[src/rtl/alu_seq_pkg.sv]
// alu_seq_pkg: shared constants and types for the ALU instruction sequencer.
// Defines the 24-bit instruction layout, the ALU opcode values and the
// sequencer state encoding.
package alu_seq_pkg;

  localparam int INSTR_W   = 24;
  localparam int OPC_LSB   = 22;
  localparam int WADDR_LSB = 19;
  localparam int RADDR_LSB = 16;
  localparam int A_LSB     = 8;
  localparam int B_LSB     = 0;

  localparam logic [1:0] OP_AND  = 2'd0;
  localparam logic [1:0] OP_OR   = 2'd1;
  localparam logic [1:0] OP_NAND = 2'd2;
  localparam logic [1:0] OP_NOR  = 2'd3;

  typedef enum logic [1:0] {S_IDLE, S_FETCH, S_EXEC, S_DONE} seq_state_t;

  // Field order matches the bit offsets above, MSB first.
  typedef struct packed {
    logic [1:0] opc;
    logic [2:0] waddr;
    logic [2:0] raddr;
    logic [7:0] a;
    logic [7:0] b;
  } instr_t;

endpackage

[src/rtl/alu_instr_sequencer_if.sv]
// alu_instr_sequencer_if: all non-clock/reset signals of the sequencer.
//   load_en/load_addr/load_data : program-memory write port
//   start/prog_len              : run request and instruction count
//   busy/done/pc                : run status
//   A/B/opcode/write_addr/write_enable/read_addr : processor control bus
//   step (only with SEQ_STEP_EN): advances EXEC by one instruction
// Modport slave is the sequencer side, master the controlling side.
interface alu_instr_sequencer_if #(parameter int DEPTH = 16);
  localparam int PC_W = $clog2(DEPTH);

  logic              load_en;
  logic [PC_W-1:0]   load_addr;
  logic [23:0]       load_data;
  logic              start;
  logic [PC_W:0]     prog_len;
  logic              busy;
  logic              done;
  logic [PC_W-1:0]   pc;
  logic [7:0]        A;
  logic [7:0]        B;
  logic [1:0]        opcode;
  logic [2:0]        write_addr;
  logic              write_enable;
  logic [2:0]        read_addr;
`ifdef SEQ_STEP_EN
  logic              step;
`endif

  modport slave (
    input  load_en, load_addr, load_data, start, prog_len,
`ifdef SEQ_STEP_EN
    input  step,
`endif
    output busy, done, pc, A, B, opcode, write_addr, write_enable, read_addr
  );

  modport master (
    output load_en, load_addr, load_data, start, prog_len,
`ifdef SEQ_STEP_EN
    output step,
`endif
    input  busy, done, pc, A, B, opcode, write_addr, write_enable, read_addr
  );

endinterface

[src/rtl/alu_seq_prog_mem.sv]
// alu_seq_prog_mem: DEPTH x W program store, synchronous write and
// synchronous read, no reset.
//   we/waddr/wdata : write port
//   raddr/rdata    : read port, rdata valid the cycle after raddr
// A write and read of the same address in one cycle returns the new word,
// so a program word loaded alongside start is seen by the first fetch.
module alu_seq_prog_mem #(
  parameter int DEPTH = 16,
  parameter int W     = 24,
  localparam int AW   = $clog2(DEPTH)
) (
  input  logic          clk,
  input  logic          we,
  input  logic [AW-1:0] waddr,
  input  logic [W-1:0]  wdata,
  input  logic [AW-1:0] raddr,
  output logic [W-1:0]  rdata
);

  logic [W-1:0] mem [DEPTH];
  logic [W-1:0] rdata_q;

  always_ff @(posedge clk) begin
    if (we) mem[waddr] <= wdata;
    rdata_q <= (we && waddr == raddr) ? wdata : mem[raddr];
  end

  assign rdata = rdata_q;

endmodule

[src/rtl/alu_instr_sequencer.sv]
// alu_instr_sequencer: steps through a loaded program of ALU instructions,
// one FETCH and one EXEC cycle per instruction, under start/busy/done.
//   clk : system clock
//   rst : synchronous active-high reset
//   bus : alu_instr_sequencer_if.slave (load port, run control, status,
//         processor control outputs)
// Optional macro SEQ_STEP_EN: EXEC waits for bus.step before writing and
// advancing.
module alu_instr_sequencer
  import alu_seq_pkg::*;
#(
  parameter int DEPTH = 16,
  localparam int PC_W = $clog2(DEPTH)
) (
  input  logic clk,
  input  logic rst,
  alu_instr_sequencer_if.slave bus
);

  localparam logic [PC_W:0] DEPTH_L = (PC_W+1)'(DEPTH);
  localparam logic [PC_W:0] ONE_L   = (PC_W+1)'(1);

  seq_state_t      state_q, state_d;
  logic [PC_W-1:0] pc_q, pc_d;
  logic [PC_W:0]   len_q, len_d;
  instr_t          ir_q, ir_d;
  logic [PC_W:0]   len_clamped;
  logic [INSTR_W-1:0] rd_data;
  logic            mem_we;
  logic            step_ok;

`ifdef SEQ_STEP_EN
  assign step_ok = bus.step;
`else
  assign step_ok = 1'b1;
`endif

  assign len_clamped = (bus.prog_len > DEPTH_L) ? DEPTH_L : bus.prog_len;
  assign mem_we      = bus.load_en && (state_q == S_IDLE);

  // Read address is the next pc, so the registered read data already holds
  // mem[pc] while in FETCH.
  alu_seq_prog_mem #(.DEPTH(DEPTH), .W(INSTR_W)) u_mem (
    .clk   (clk),
    .we    (mem_we),
    .waddr (bus.load_addr),
    .wdata (bus.load_data),
    .raddr (pc_d),
    .rdata (rd_data)
  );

  always_comb begin
    state_d = state_q;
    pc_d    = pc_q;
    len_d   = len_q;
    ir_d    = ir_q;
    case (state_q)
      S_IDLE: begin
        if (bus.start) begin
          len_d   = len_clamped;
          pc_d    = '0;
          state_d = (len_clamped == '0) ? S_DONE : S_FETCH;
        end
      end
      S_FETCH: begin
        ir_d    = instr_t'(rd_data);
        state_d = S_EXEC;
      end
      S_EXEC: begin
        if (step_ok) begin
          // len_q >= 1 here, so len_q-1 never underflows; pc never wraps.
          if ({1'b0, pc_q} == len_q - ONE_L) begin
            state_d = S_DONE;
          end else begin
            pc_d    = pc_q + 1'b1;
            state_d = S_FETCH;
          end
        end
      end
      S_DONE:  state_d = S_IDLE;
      default: state_d = S_IDLE;
    endcase
  end

  always_ff @(posedge clk) begin
    if (rst) begin
      state_q <= S_IDLE;
      pc_q    <= '0;
      len_q   <= '0;
      ir_q    <= '0;
    end else begin
      state_q <= state_d;
      pc_q    <= pc_d;
      len_q   <= len_d;
      ir_q    <= ir_d;
    end
  end

  assign bus.busy         = (state_q == S_FETCH) || (state_q == S_EXEC);
  assign bus.done         = (state_q == S_DONE);
  assign bus.write_enable = (state_q == S_EXEC) && step_ok;
  assign bus.pc           = pc_q;
  assign bus.A            = ir_q.a;
  assign bus.B            = ir_q.b;
  assign bus.opcode       = ir_q.opc;
  assign bus.write_addr   = ir_q.waddr;
  assign bus.read_addr    = ir_q.raddr;

endmodule

[src/flat_wrapper.sv]
// flat-port wrapper written by rule: the top's interface ports become plain ports
module alu_instr_sequencer_flat import alu_seq_pkg::*;
#(
  parameter int DEPTH = 16,
  localparam int PC_W = $clog2(DEPTH)
)
  (clk, rst, bus_load_en, bus_load_addr, bus_load_data, bus_start, bus_prog_len, bus_busy, bus_done, bus_pc, bus_A, bus_B, bus_opcode, bus_write_addr, bus_write_enable, bus_read_addr);
  alu_instr_sequencer_if #(.DEPTH(DEPTH)) bus_i ();
  input  logic clk;
  input  logic rst;
  input wire logic [$bits(bus_i.load_en)-1:0] bus_load_en;
  input wire logic [$bits(bus_i.load_addr)-1:0] bus_load_addr;
  input wire logic [$bits(bus_i.load_data)-1:0] bus_load_data;
  input wire logic [$bits(bus_i.start)-1:0] bus_start;
  input wire logic [$bits(bus_i.prog_len)-1:0] bus_prog_len;
  output wire logic [$bits(bus_i.busy)-1:0] bus_busy;
  output wire logic [$bits(bus_i.done)-1:0] bus_done;
  output wire logic [$bits(bus_i.pc)-1:0] bus_pc;
  output wire logic [$bits(bus_i.A)-1:0] bus_A;
  output wire logic [$bits(bus_i.B)-1:0] bus_B;
  output wire logic [$bits(bus_i.opcode)-1:0] bus_opcode;
  output wire logic [$bits(bus_i.write_addr)-1:0] bus_write_addr;
  output wire logic [$bits(bus_i.write_enable)-1:0] bus_write_enable;
  output wire logic [$bits(bus_i.read_addr)-1:0] bus_read_addr;
  assign bus_i.load_en = bus_load_en;
  assign bus_i.load_addr = bus_load_addr;
  assign bus_i.load_data = bus_load_data;
  assign bus_i.start = bus_start;
  assign bus_i.prog_len = bus_prog_len;
  assign bus_busy = bus_i.busy;
  assign bus_done = bus_i.done;
  assign bus_pc = bus_i.pc;
  assign bus_A = bus_i.A;
  assign bus_B = bus_i.B;
  assign bus_opcode = bus_i.opcode;
  assign bus_write_addr = bus_i.write_addr;
  assign bus_write_enable = bus_i.write_enable;
  assign bus_read_addr = bus_i.read_addr;
  alu_instr_sequencer #(.DEPTH(DEPTH)) u_core (.clk(clk), .rst(rst), .bus(bus_i));
endmodule
[config.mk]
export PLATFORM = ihp-sg13g2
export DESIGN_NAME = alu_instr_sequencer_flat
export DESIGN_NICKNAME = d
export VERILOG_FILES = /design/src/rtl/alu_seq_pkg.sv /design/src/rtl/alu_instr_sequencer_if.sv /design/src/rtl/alu_seq_prog_mem.sv /design/src/rtl/alu_instr_sequencer.sv /design/src/flat_wrapper.sv
export SDC_FILE = /design/constraint.sdc
export NUM_CORES = 1
export LEC_CHECK = 0
export BUFFER_PORTS_ARGS = -buffer_cell sg13g2_buf_4
export CAP_MARGIN = 5
export CORE_ASPECT_RATIO = 1.25
export CORE_MARGIN = 20
export CORE_UTILIZATION = 52
export DETAILED_ROUTE_END_ITERATION = 6
export HOLD_SLACK_MARGIN = 0.03
export PLACE_DENSITY_LB_ADDON = 0.2
export SYNTH_ARGS = -nofsm -noshare
export SYNTH_HDL_FRONTEND = slang
export SYNTH_SLANG_ARGS = --single-unit
[constraint.sdc]
create_clock -name clk -period 2 [get_ports clk]
set_input_delay 0.1 -clock clk [delete_from_list [all_inputs] [get_ports clk]]
set_output_delay 0.1 -clock clk [all_outputs]
set_load 0.1 [all_outputs]
# [Word level (Yosys, flattened, before mapping)]
# Memory sizes are Yosys's and may differ from the RTL's. A register that Yosys moved wholly into a read port is not among the register bits.
# Cells that the tools add are included.
[op_classes] addsub=2 n_mux=10 magnitude_cmp=1 n_eq_ne=5 reduce_logical=5
[ops] op="two-way mux 4 bit" n=2
[ops] op="one-hot mux 2 bit (4 select lines)" n=1
[ops] op="one-hot mux 4 bit (2 select lines)" n=1
[ops] op="two-way mux 2 bit" n=3
[ops] op="== test 4 x 5 -> 1 bit" n=1
[ops] op="greater-than comparator 5 bit (second input constant)" n=1
[ops] op="logical NOT 5 bit" n=1
[ops] op="two-way mux 5 bit" n=1
[ops] op="subtractor 5 x 1 -> 5 bit (second input constant)" n=1
[ops] op="adder 4 x 1 -> 4 bit (second input constant)" n=1
[ops] op="== test 2 bit (second input constant)" n=2
[ops] op="== test 2 x 1 -> 1 bit (second input constant)" n=1
[ops] op="logical NOT 2 bit" n=1
[ops] op="two-way mux 1 bit" n=2
[ops] op="!= test 2 bit (second input constant)" n=1
[ops] op="AND reduction 2 bit" n=1
[ops] op="logical AND 1 bit" n=1
[ops] op="logical OR 1 bit" n=1
[totals] output_inout_bits=31 memories=1 word_cells=32 mem_bits_rw=384 regBits=35 input_bits=37
[memory_table] memory="u_core.u_mem.mem" words=16 word_bits=24 rd=1 rd_ports_with_merged_regs=1 write_ports=1 line_no="alu_seq_prog_mem.sv:20" rtl="logic [W-1:0] mem [DEPTH];"

# [Longest topological paths before layout]
# Gate-level depths: netlist (run 1).
[logic_depth] ltp_word=6 ltp_mapped=9 mapped_depth_nobuf=6

# [Cells and area by module]
# From an unflattened synthesis (run 1), not the netlist that was laid out.
[hier_totals] hier_cells=1309 area_unflattened_um2=35792.6
[modules_own_cells] mod="alu_seq_prog_mem" n_inst=1 area_each_um2=32503.2 seq_area_each_um2=19007.7 cells_per_inst=1100
[modules_own_cells] mod="alu_instr_sequencer" n_inst=1 area_each_um2=3289.4 seq_area_each_um2=1714.6 cells_per_inst=209

# [Least setup slack after synthesis (run 1)]
# Ideal clock, no wire load.
[synth_timing] path_type="register to register" start="reg u_core.pc_q[0] (netlist: u_core.bus.pc[0])" end="reg with a tool-made name" required_time_ns=1.878 n_path_buf=2 period_less_slack_ns=1.424 slack_ns=0.576 arrival_time_ns=1.302 stages_incl_launch_ff=8 path_cell_list="dfrbpq_1 buf_1 nor2b_1 a22oi_1 o21ai_1 buf_2 a21o_1 mux2_1"
[synth_rtl] item="start, declared" line_no="alu_instr_sequencer.sv:24" rtl="logic [PC_W-1:0] pc_q, pc_d;"
[synth_rtl] item="start signal, assigned" line_no="alu_instr_sequencer.sv:93" rtl="pc_q <= pc_d;"

# [Worst setup path in the final report (run 1)]
[layout_timing] start="reg u_core.state_q[0]" end="mem u_core.u_mem.mem[2][5]"
[layout_via] elab_chain_len=4
[layout_lines] item="start, declared" line_no="alu_instr_sequencer.sv:23" rtl="seq_state_t state_q, state_d;"
[layout_lines] item="start signal, assigned" line_no="alu_instr_sequencer.sv:92" rtl="state_q <= state_d;"
[layout_lines] item="logical NOT 2 bit" line_no="alu_instr_sequencer.sv:39" rtl="assign mem_we = bus.load_en && (state_q == S_IDLE);"
[layout_lines] item="logical AND 1 bit" line_no="alu_instr_sequencer.sv:39"
[layout_lines] item="two-way mux 1 bit" line_no="alu_seq_prog_mem.sv:24" rtl="if (we) mem[waddr] <= wdata;"
[layout_lines] item="two-way mux 1 bit (implied by the code)" line_no="alu_seq_prog_mem.sv:24"
[layout_lines] item="end, declared" line_no="alu_seq_prog_mem.sv:20"
# Every way passes these cells.

==> metrics.txt, run 1 <==
outcome finished, final reports clean; antenna cells 0; Core ar. ~0.067 sq mm; top cells by area, synth dfrbpq_1, mux2_1, mux4_1, buf_8, buf_1; # IOs slightly below 70; TritonCTS Buffers slightly above 60; Worst Tran Pin Value a little under 600 ps; via count 11.09k; Crit path required time around 2200 ps; DIE AREA 0.09141 sq mm; leakage between 1500 and 2000 nW; area grow syn2layout 20.42%; Slew Viols, Final 0; final setup fails 0; Mapped Avg Cell Area 27.89 sq um; Syn Inst Count 1281; sum of negative setup slack 0 ps; drt drc 0; tap cells 0; post-CTS setup buffers 0; DIE WIDTH around 270 microns; Ys Warns 1; Worst-Skew Late Latency between 200 and 300 ps; Metal2 wire length roughly 34 mm; routability congestion estimate roughly 0.5; Hold Crit Class in -> reg; critical path type reg -> reg; slowest cell on the critical path nand3b_1; Initial DRC Count 435; Worst slew margin 76.33%; Worst setup SP type flop; CTS tree built; pins over their fanout limit 0; number of port buffers 67; Die Ht ~330 microns; PwrDens around 570 mW/mm^2; Top Family by Delay on Critical Path simple AND/OR/NAND/NOR gates; max-capacitance violation count 0; signal arrival time at the worst endpoint 1900 ps; Metal4 Wirelength ~710 microns; fraction of layout cells with a size suffix above 1 between 10% and 20%; total power draw between 20 and 25 mW; Detail Route Antenna Nets 0; vias in the first global route ~12k; Post-Syn Area approximately 0.036 sq mm; Cell variety after synth 31; initial antenna violation count 0; total gr overflow 0; drt pass-1 iters 4; DP Wirelength roughly 46 mm; CTS Sinks 423; Clock Tree Root buf_16; final hold slack 198.5 ps; register area share after synthesis roughly three fifths; # hold bufs at CTS 33; first-pass GRT wire length roughly 93 mm; worst path cell trace nor2_2 -> nand2_2 -> nor3_2 -> nand3b_1 -> buf_2 -> mux2_1; worst vdd ir around 7.4 mV; Hold Fails Final Rpt 0; maximum fanout along the worst path 6; leading area contributor after synthesis dfrbpq_1; fin crit share between 80% and 90%; minimum clock period between 1500 and 2000 ps; starting density of the core between 50 and 60%; Worst setup EP type flop; Yosys top cell area share around three fifths; gr usage total under 10%; depth of the CTS H-tree 3; largest net degree at the start of global routing 9; post_cts resized 0; post-synthesis register bit count about 420; Routed WL approximately 61 mm; f_max ~570 MHz; Worst Skew 10.15 ps; clock slew at reported path FFs 30 ps; Slowest Stage Delay on Critical Path around 530 ps; Buffers & Inverters on Critical Path 1; # nets final 1934; Via density about 5.8; RSZ-0062 raised after global routing no; Final Util a little under two thirds; routed wl Metal3 roughly 26 mm; Max clock buf depth 3; cell row count 76; Routed wire per std cell between 30 and 40 microns
## kinds of logic after synthesis
kind of cell	after synthesis	synth area share (%)
mux	537	32.64
buf+inv	159	5.272
compound gates	37	1.099
flops	423	58.00
xor+xnor	2	0.08126
other cells	1	0.02031
simple gates	122	2.890
## stage by stage
step / setup WS (ps) / instance area, sq um / cells
3_3_place_gp: 307.6 / 39530 / 1800
2_1_floorplan: 575.9 / 38790 / 1703
4_1_cts: 222.7 / 43020 / 1899
6_report: 256.1 / 43020 / 1899
3_5_place_dp: 286.9 / 39530 / 1800
5_1_grt: 113.0 / 43020 / 1899
## final cells by class
type,count,area [sq um]
multi-input cells,698,13110
inverters,7,38.10
clock buffers,65,2948
repair buffers,282,3123
tie cells,423,3070
flip-flops and latches,423,20720
fillers,2980,24270
clock inverters,1,5.443
## layer usage
layer / part of all wire (%) / global-route usage (%) / up-vias
Metal2: 56 / 22.15 / 5087
Metal5: 0.012 / 0 / -
Metal4: 1.2 / 0.04680 / 2
Metal3: 43 / 13.61 / 98
Metal1: - / - / 5902
## worst paths after layout
kind,slack [ps],depth (start not counted),startpoint,endpoint
worst max register to register,260,6,u_core.state_q[0],u_core.u_mem.mem[2][5]
worst min register to register,280,2,u_core.bus.B[3],u_core.bus.B[3]
worst min-delay path,200,3,bus_load_data[7],u_core.u_mem.mem[10][7]
worst max-delay path,260,6,u_core.state_q[0],u_core.u_mem.mem[2][5]
## placed cells by master, fill, tap and decap left out
master / instances
a21o_1: 2
a21oi_1: 8
a221oi_1: 1
a22oi_1: 25
and2_1: 2
buf_1: 129
buf_16: 65
buf_2: 34
buf_4: 76
buf_8: 10
dfrbpq_1: 423
dlygate4sd3_1: 33
inv_1: 8
mux2_1: 441
mux4_1: 96
nand2_1: 59
nand2_2: 1
nand2b_1: 4
nand3_1: 2
nand3b_1: 8
nand4_1: 3
nor2_1: 19
nor2_2: 1
nor2b_1: 7
nor3_1: 9
nor3_2: 3
nor4_1: 2
o21ai_1: 1
or2_1: 1
or3_1: 1
tiehi: 423
xnor2_1: 1
xor2_1: 1
## where the power goes
group	switching, mW	internal (mW)
logic	0.978	1.65
clock network	2.44	4.72
registers	0.698	14.1
## registers in the layout, indices dropped and copies added, names as in the netlist, named ones only
name                   cells
u_core.bus.A               8
u_core.bus.B               8
u_core.bus.opcode          2
u_core.bus.pc              4
u_core.bus.read_addr       3
u_core.bus.write_addr      3
u_core.len_q               5
u_core.state_q             2
u_core.u_mem.mem         384
## worst reg2reg max path: stages (launching register included)
cell      delay [ps]
dfrbpq_1         220
nor2_2           180
nand2_2          100
nor3_2           140
nand3b_1         530
buf_2            290
mux2_1           160
## synth_stat cells
| master | number |
|---|---|
| nand2_1 | 59 |
| or3_1 | 1 |
| xnor2_1 | 1 |
| buf_1 | 83 |
| nor2_2 | 1 |
| mux4_1 | 96 |
| buf_2 | 14 |
| buf_8 | 35 |
| nor2b_1 | 7 |
| dfrbpq_1 | 423 |
| nand3b_1 | 8 |
| xor2_1 | 1 |
| a21oi_1 | 8 |
| a21o_1 | 2 |
| and2_1 | 2 |
| nor2_1 | 19 |
| nor3_1 | 9 |
| nand3_1 | 2 |
| nor4_1 | 2 |
| nand2b_1 | 4 |
| nand4_1 | 3 |
| or2_1 | 1 |
| inv_1 | 7 |
| a221oi_1 | 1 |
| nand2_2 | 1 |
| buf_4 | 20 |
| nor3_2 | 3 |
| tiehi | 1 |
| a22oi_1 | 25 |
| mux2_1 | 441 |
| o21ai_1 | 1 |
(Power assumes the default switching activity.)
==> run 2: changes to the inputs <==
--- a/config.mk
+++ b/config.mk
@@ -7,12 +7,12 @@
 export LEC_CHECK = 0
 export BUFFER_PORTS_ARGS = -buffer_cell sg13g2_buf_4
 export CAP_MARGIN = 5
-export CORE_ASPECT_RATIO = 1.25
 export CORE_MARGIN = 20
-export CORE_UTILIZATION = 52
+export CORE_UTILIZATION = 55
 export DETAILED_ROUTE_END_ITERATION = 6
 export HOLD_SLACK_MARGIN = 0.03
 export PLACE_DENSITY_LB_ADDON = 0.2
+export RECOVER_POWER = 100
 export SYNTH_ARGS = -nofsm -noshare
 export SYNTH_HDL_FRONTEND = slang
 export SYNTH_SLANG_ARGS = --single-unit
==> run 2 against run 1 <==
Effect of this change: sequential cell count unchanged; clock skew up 3.4 ps; design area down 1.5%; critical path depth down 1; combinational power down 3%; count of clock-buffer cells in the layout unchanged; sequential share of layout area up 0.76 points; global-route usage up 0.27 points; cell count down 0.47%; register-to-register slack about the same; utilization up 2.8 points; critical endpoint is now u_core.u_mem.mem[14][12].
==> metrics.txt, run 2 (synthesis results as in run 1) <==
outcome finished, final reports clean; area of the multi-input gates 0.01310 sq mm (about the same); commonest cells after routing, fill and taps aside mux2_1, dfrbpq_1, tiehi; DP Wirelength 44.11 mm (-3.3%); # IOs 68 (unchanged); Layout fillers 2705 (-9.2%); RSZ-0062 raised after global routing no; Clock Tree Root buf_8; FF-to-FF Start u_core.state_q[1]; Slew Viols, Final 0 (unchanged); Worst-Skew Late Latency 340 ps (+60 ps); Metal2 usage 21.26% (-0.89 points); GR Util Metal4 0.03961% (-0.0072 points); Detail Route Antenna Nets 0 (unchanged); Worst Skew 13.55 ps (+3.397 ps); TritonCTS Buffers 62 (unchanged); total gr overflow 0 (unchanged); worst path cell trace nor2_2 -> nand4_1 -> nor2_1 -> buf_1 -> mux2_1; slowest cell on the critical path nor2_1; Crit path required time 2210 ps (+60 ps); starting density of the core 56.29% (+3.2 points); initial antenna violation count 0 (unchanged); via count 10.89k (-1.8%); Routed WL 59.65 mm (-1.8%); Worst slew margin 82.32% (+6.0 points); gr usage total 9.007% (+0.27 points); minimum clock period 1757 ps (+13.04 ps); Slowest Stage Delay on Critical Path 390 ps (-140 ps); storage element area 0.02072 sq mm (unchanged); f_max 569.2 MHz (-0.74%); Most flops, register u_core.u_mem.mem; Layout Cells excl Fill 1890 (-0.47%); DIE WIDTH 294.9 microns (+7.4%); vias in the first global route 12.30k (-0.69%); fin crit share 87.85% (+0.65 points); Worst Tran Pin Value 443.2 ps (-150.3 ps); maximum fanout along the worst path 8 (+2); pins over their fanout limit 0 (unchanged); Comb power frac 10.6% (about the same); Worst setup EP type flop; r2r endpoint u_core.u_mem.mem[14][12]; Core ar. 0.06347 sq mm (-5.7%); layer carrying the most global-route usage Metal2; depth of the CTS H-tree 3 (unchanged); Routed wire per std cell 31.56 microns (-1.3%); Worst setup SP type flop; Buffers & Inverters on Critical Path 1 (unchanged); clock slew at reported path FFs 30 ps (about the same); Switch Pwr 4.044 mW (-1.8%); Hold Fails Final Rpt 0 (unchanged); signal arrival time at the worst endpoint 1970 ps (+70 ps); max reg flops 384 (unchanged); DIE AREA 0.08695 sq mm (-4.9%); drt pass-1 iters 4 (unchanged); clock power share 28.0% (-1.1 points); fraction of layout cells with a size suffix above 1 6.772% (-3.2 points); sequential power share 61.4% (+1.2 points); max-capacitance violation count 0 (unchanged); first-pass GRT wire length 90.86 mm (-2.4%); # nets final 1925 (-0.47%); cell row count 66 (-13%); commonest non-fill, non-tap cell in the layout mux2_1; Via density 5.761 (-1.3%); final hold slack 116.0 ps (-82.51 ps); Worst Setup EP u_core.u_mem.mem[14][12]; tap cells 0 (unchanged); Final Util 66.74% (+2.8 points); total power draw 24.14 mW (-1.9%); Post-Place Cells 1796 (-0.22%); Die Ht 294.9 microns (-11%); Worst path depth 5 (-1); CTS tree built; Max clock buf depth 3 (unchanged); sum of negative setup slack 0 ps (unchanged); final setup fails 0 (unchanged); area grow syn2layout 18.55%; Cell Int Power 20.10 mW (-1.9%); worst r2r path cells 5 (-1); number of port buffers 67 (unchanged); worst reg2reg setup slack 240 ps (about the same); antenna cells 0 (unchanged); Metal3 Resource Use GR 15.28% (+1.7 points); Initial DRC Count 404 (-7.1%); critical path type reg -> reg; largest net degree at the start of global routing 9 (unchanged); Sw Ratio 16.75% (+0.021 points); routability congestion estimate 0.4825 (-3.7%); PwrDens 570.0 mW/mm^2 (-0.38%); worst hold path depth 3 (unchanged); Top Family by Delay on Critical Path simple AND/OR/NAND/NOR gates; Hold Crit Class in -> reg; CTS Sinks 423 (unchanged); worst vdd ir 16.97 mV (+130%); crit path launch u_core.state_q[1]; leakage 1644 nW (-11%); drt drc 0 (unchanged)
[run 2: routing by layer]
metal | up-vias | share of wire, % | routed length [microns]
Metal5 | - | 0 | 0
Metal3 | 60 | 46 | 27420
Metal1 | 5891 | - | -
Metal4 | 0 | 0.75 | 448
Metal2 | 4937 | 53 | 31780
[run 2: area by class of cell]
type / count / share of cell area [%]
flip-flops and latches: 423 / 48.92
multi-input cells: 698 / 30.94
tie cells: 423 / 7.248
clock buffers: 65 / 6.498
repair buffers: 273 / 6.289
inverters: 7 / 0.08996
clock inverters: 1 / 0.01285
[run 2: power by group through the flow]
stage	sequential (mW)	combinational, mW	clock (mW)
after floorplan	14.8	2.00	0
after global placement	14.9	2.48	0
after detailed placement	14.9	2.53	0
after CTS	14.9	2.59	6.83
after global routing	15.0	2.77	7.11
final	14.8	2.55	6.77
[run 2: how the worst min path moves through the flow]
stage | slack (ps) | end | start
finish | 120 | u_core.u_mem.mem[15][18] | bus_load_data[18]
global route | 90 | u_core.u_mem.mem[10][18] | bus_load_data[18]
CTS | 80 | u_core.u_mem.mem[15][18] | bus_load_data[18]
detailed placement | 280 | u_core.bus.opcode[0] | u_core.bus.opcode[0]
global placement | 270 | u_core.bus.write_addr[1] | u_core.bus.write_addr[1]
floorplan | 210 | u_core.state_q[0] | bus_start
[run 2: worst register-to-register path, stage by stage, from the launching register on]
cell	delay [ps]
dfrbpq_1	220
nor2_2	140
nand4_1	280
nor2_1	390
buf_1	370
mux2_1	240
[run 2: timing repair]
action	CTS	global route
hold buffers	28	0
gates resized for setup	0	0
endpoints found under the hold margin	49	0
setup buffers	0	0
[run 2: through the flow]
stage	cell area [sq um]	setup WS [ps]
final	42360	243.1
after global routing	42360	117.2
after CTS	42750	376.2
after detailed placement	39540	384.5
after global placement	39540	432.8
after floorplan	38790	575.9
==> run 3: changes to the inputs <==
==> constraint.sdc (replaced) <==
create_clock -name clk -period 2 [get_ports clk]
set_input_delay 0.2 -clock clk [delete_from_list [all_inputs] [get_ports clk]]
set_output_delay 0.2 -clock clk [all_outputs]
set_load 0.1 [all_outputs]
==> run 3 against run 2 <==
Effect of this change: sequential power about the same; cell count decreased by 0.85%; clock skew about the same; via count decreased by 0.53%; design area decreased by 0.72%; global-route usage about the same; count of clock-buffer cells in the layout unchanged; critical path depth increased by 2; combinational power about the same; die area unchanged; worst hold slack got worse by 55 ps; critical path type unchanged; largest power group unchanged.
==> metrics.txt, run 3 (synthesis results as in run 1) <==
outcome finished, final reports clean; Layout fillers 2802 (+3.6%); # IOs 68 (unchanged); initial antenna violation count 0 (unchanged); worst vdd ir 12.39 mV (-27%); via count 10.83k (-0.53%); max reg flops 384 (unchanged); antenna cells 0 (unchanged); Via density 5.779 (+0.32%); Initial DRC Count 426 (+5.4%); cell row count 66 (unchanged); Worst-Skew Late Latency 340 ps (about the same); starting density of the core 56.29% (unchanged); Hold Fails Final Rpt 0 (unchanged); commonest non-fill, non-tap cell in the layout mux2_1; Slew Viols, Final 0 (unchanged); layer carrying the most global-route usage Metal2; Worst Tran Pin Value 440.7 ps (-2.468 ps); post-route cell area 0.04205 sq mm (-0.72%); largest net degree at the start of global routing 9 (unchanged); PwrDens 574.3 mW/mm^2 (+0.75%); worst path cell trace buf_1 -> buf_1 -> buf_1 -> mux4_1 -> mux2_1 -> a22oi_1 -> nand2_1; Detail Route Antenna Nets 0 (unchanged); Most flops, register u_core.u_mem.mem; Worst Skew 13.82 ps (+0.2706 ps); Slowest Stage Delay on Critical Path 330 ps (-60 ps); total power draw 24.15 mW (about the same); leakage 1636 nW (-0.49%); Metal2 usage 21.10% (-0.16 points); max-capacitance violation count 0 (unchanged); storage element area 0.02072 sq mm (unchanged); Worst slew margin 82.42% (+0.099 points); fin crit share 86.27% (-1.6 points); area of the multi-input gates 0.01309 sq mm (-0.11%); gr usage total 8.991% (-0.017 points); # nets final 1909 (-0.83%); RSZ-0062 raised after global routing no; Routed wire per std cell 31.72 microns (+0.51%); post-CTS setup buffers 0 (unchanged); maximum fanout along the worst path 8 (unchanged); Die Ht 294.9 microns (unchanged); fraction of layout cells with a size suffix above 1 6.617% (-0.16 points); Hold Crit Class in -> reg; clock slew at reported path FFs 30 ps (about the same); Crit path required time 2220 ps (about the same); f_max 579.6 MHz (+1.8%); TritonCTS Buffers 62 (unchanged); Worst setup SP type flop; signal arrival time at the worst endpoint 1940 ps (-30 ps); area grow syn2layout 17.70%; CTS Sinks 423 (unchanged); sum of negative setup slack 0 ps (unchanged); post_cts resized 0 (unchanged); tap cells 0 (unchanged); commonest cells after routing, fill and taps aside mux2_1, dfrbpq_1, tiehi; Worst setup EP type flop; DIE AREA 0.08695 sq mm (unchanged); first-pass GRT wire length 90.76 mm (-0.11%); # hold bufs at CTS 5 (-82%); Clock Tree Root buf_8; Routed WL 59.45 mm (-0.34%); Max clock buf depth 3 (unchanged); number of port buffers 67 (unchanged); DIE WIDTH 294.9 microns (unchanged); critical path type reg -> reg; drt drc 0 (unchanged); DP Wirelength 44.05 mm (-0.13%); CTS tree built; GR Util Metal4 0% (-0.040 points); Metal3 Resource Use GR 15.38% (+0.098 points); slowest cell on the critical path dfrbpq_1; routability congestion estimate 0.4826 (about the same); pins over their fanout limit 0 (unchanged); most frequent CP cell buf_1; Post-Place Cells 1796 (unchanged); drt pass-1 iters 4 (unchanged); total gr overflow 0 (unchanged); final hold slack 61.28 ps (-54.75 ps); minimum clock period 1725 ps (-31.52 ps); depth of the CTS H-tree 3 (unchanged); vias in the first global route 12.23k (-0.54%); Core ar. 0.06347 sq mm (unchanged); Placed Area 0.03954 sq mm (unchanged); Layout Cells excl Fill 1874 (-0.85%); final setup fails 0 (unchanged)
## run 3: layer usage
metal / share of wire, % / wire length, microns
Metal2: 53 / 31460
Metal5: 0 / 0
Metal3: 47 / 27650
Metal4: 0.56 / 335
## run 3: area by class of cell
class,count,share of cell area (%)
Clock buffer,65,6.546
Timing Repair Buffer,257,5.644
Tie cell,423,7.301
Inverter,7,0.09061
Sequential cell,423,49.28
Multi-Input combinational cell,698,31.13
Clock inverter,1,0.01294
## run 3: final timing paths
kind,start,cells after the start,end,slack (ps)
setup / recovery,flop,7,u_core.bus.B[7],270
hold reg to reg,u_core.bus.write_addr[1],2,u_core.bus.write_addr[1],280
hold / removal,bus_prog_len[3],3,u_core.len_q[3],60
setup reg to reg,flop,7,u_core.bus.B[7],270
## run 3: through the flow
step                worst slack, ps  utilization (%)
floorplan                     575.9                -
global placement              438.5            62.30
detailed placement            388.2            62.30
CTS                           371.0            66.77
global route                  130.3            66.26
finish                        274.6            66.26
## run 3: report_power, final
part           switching [mW]  internal, mW
logic                   0.942          1.58
registers               0.701          14.1
clock network            2.43          4.37
total                    4.07          20.1
## run 3: worst max-delay path, delay by kind of cell, from the launching register on
kind,cells,cell delay [ps]
simple gates,1,60
compound gates,1,90
buf+inv,3,750
mux,2,380
flops,1,330
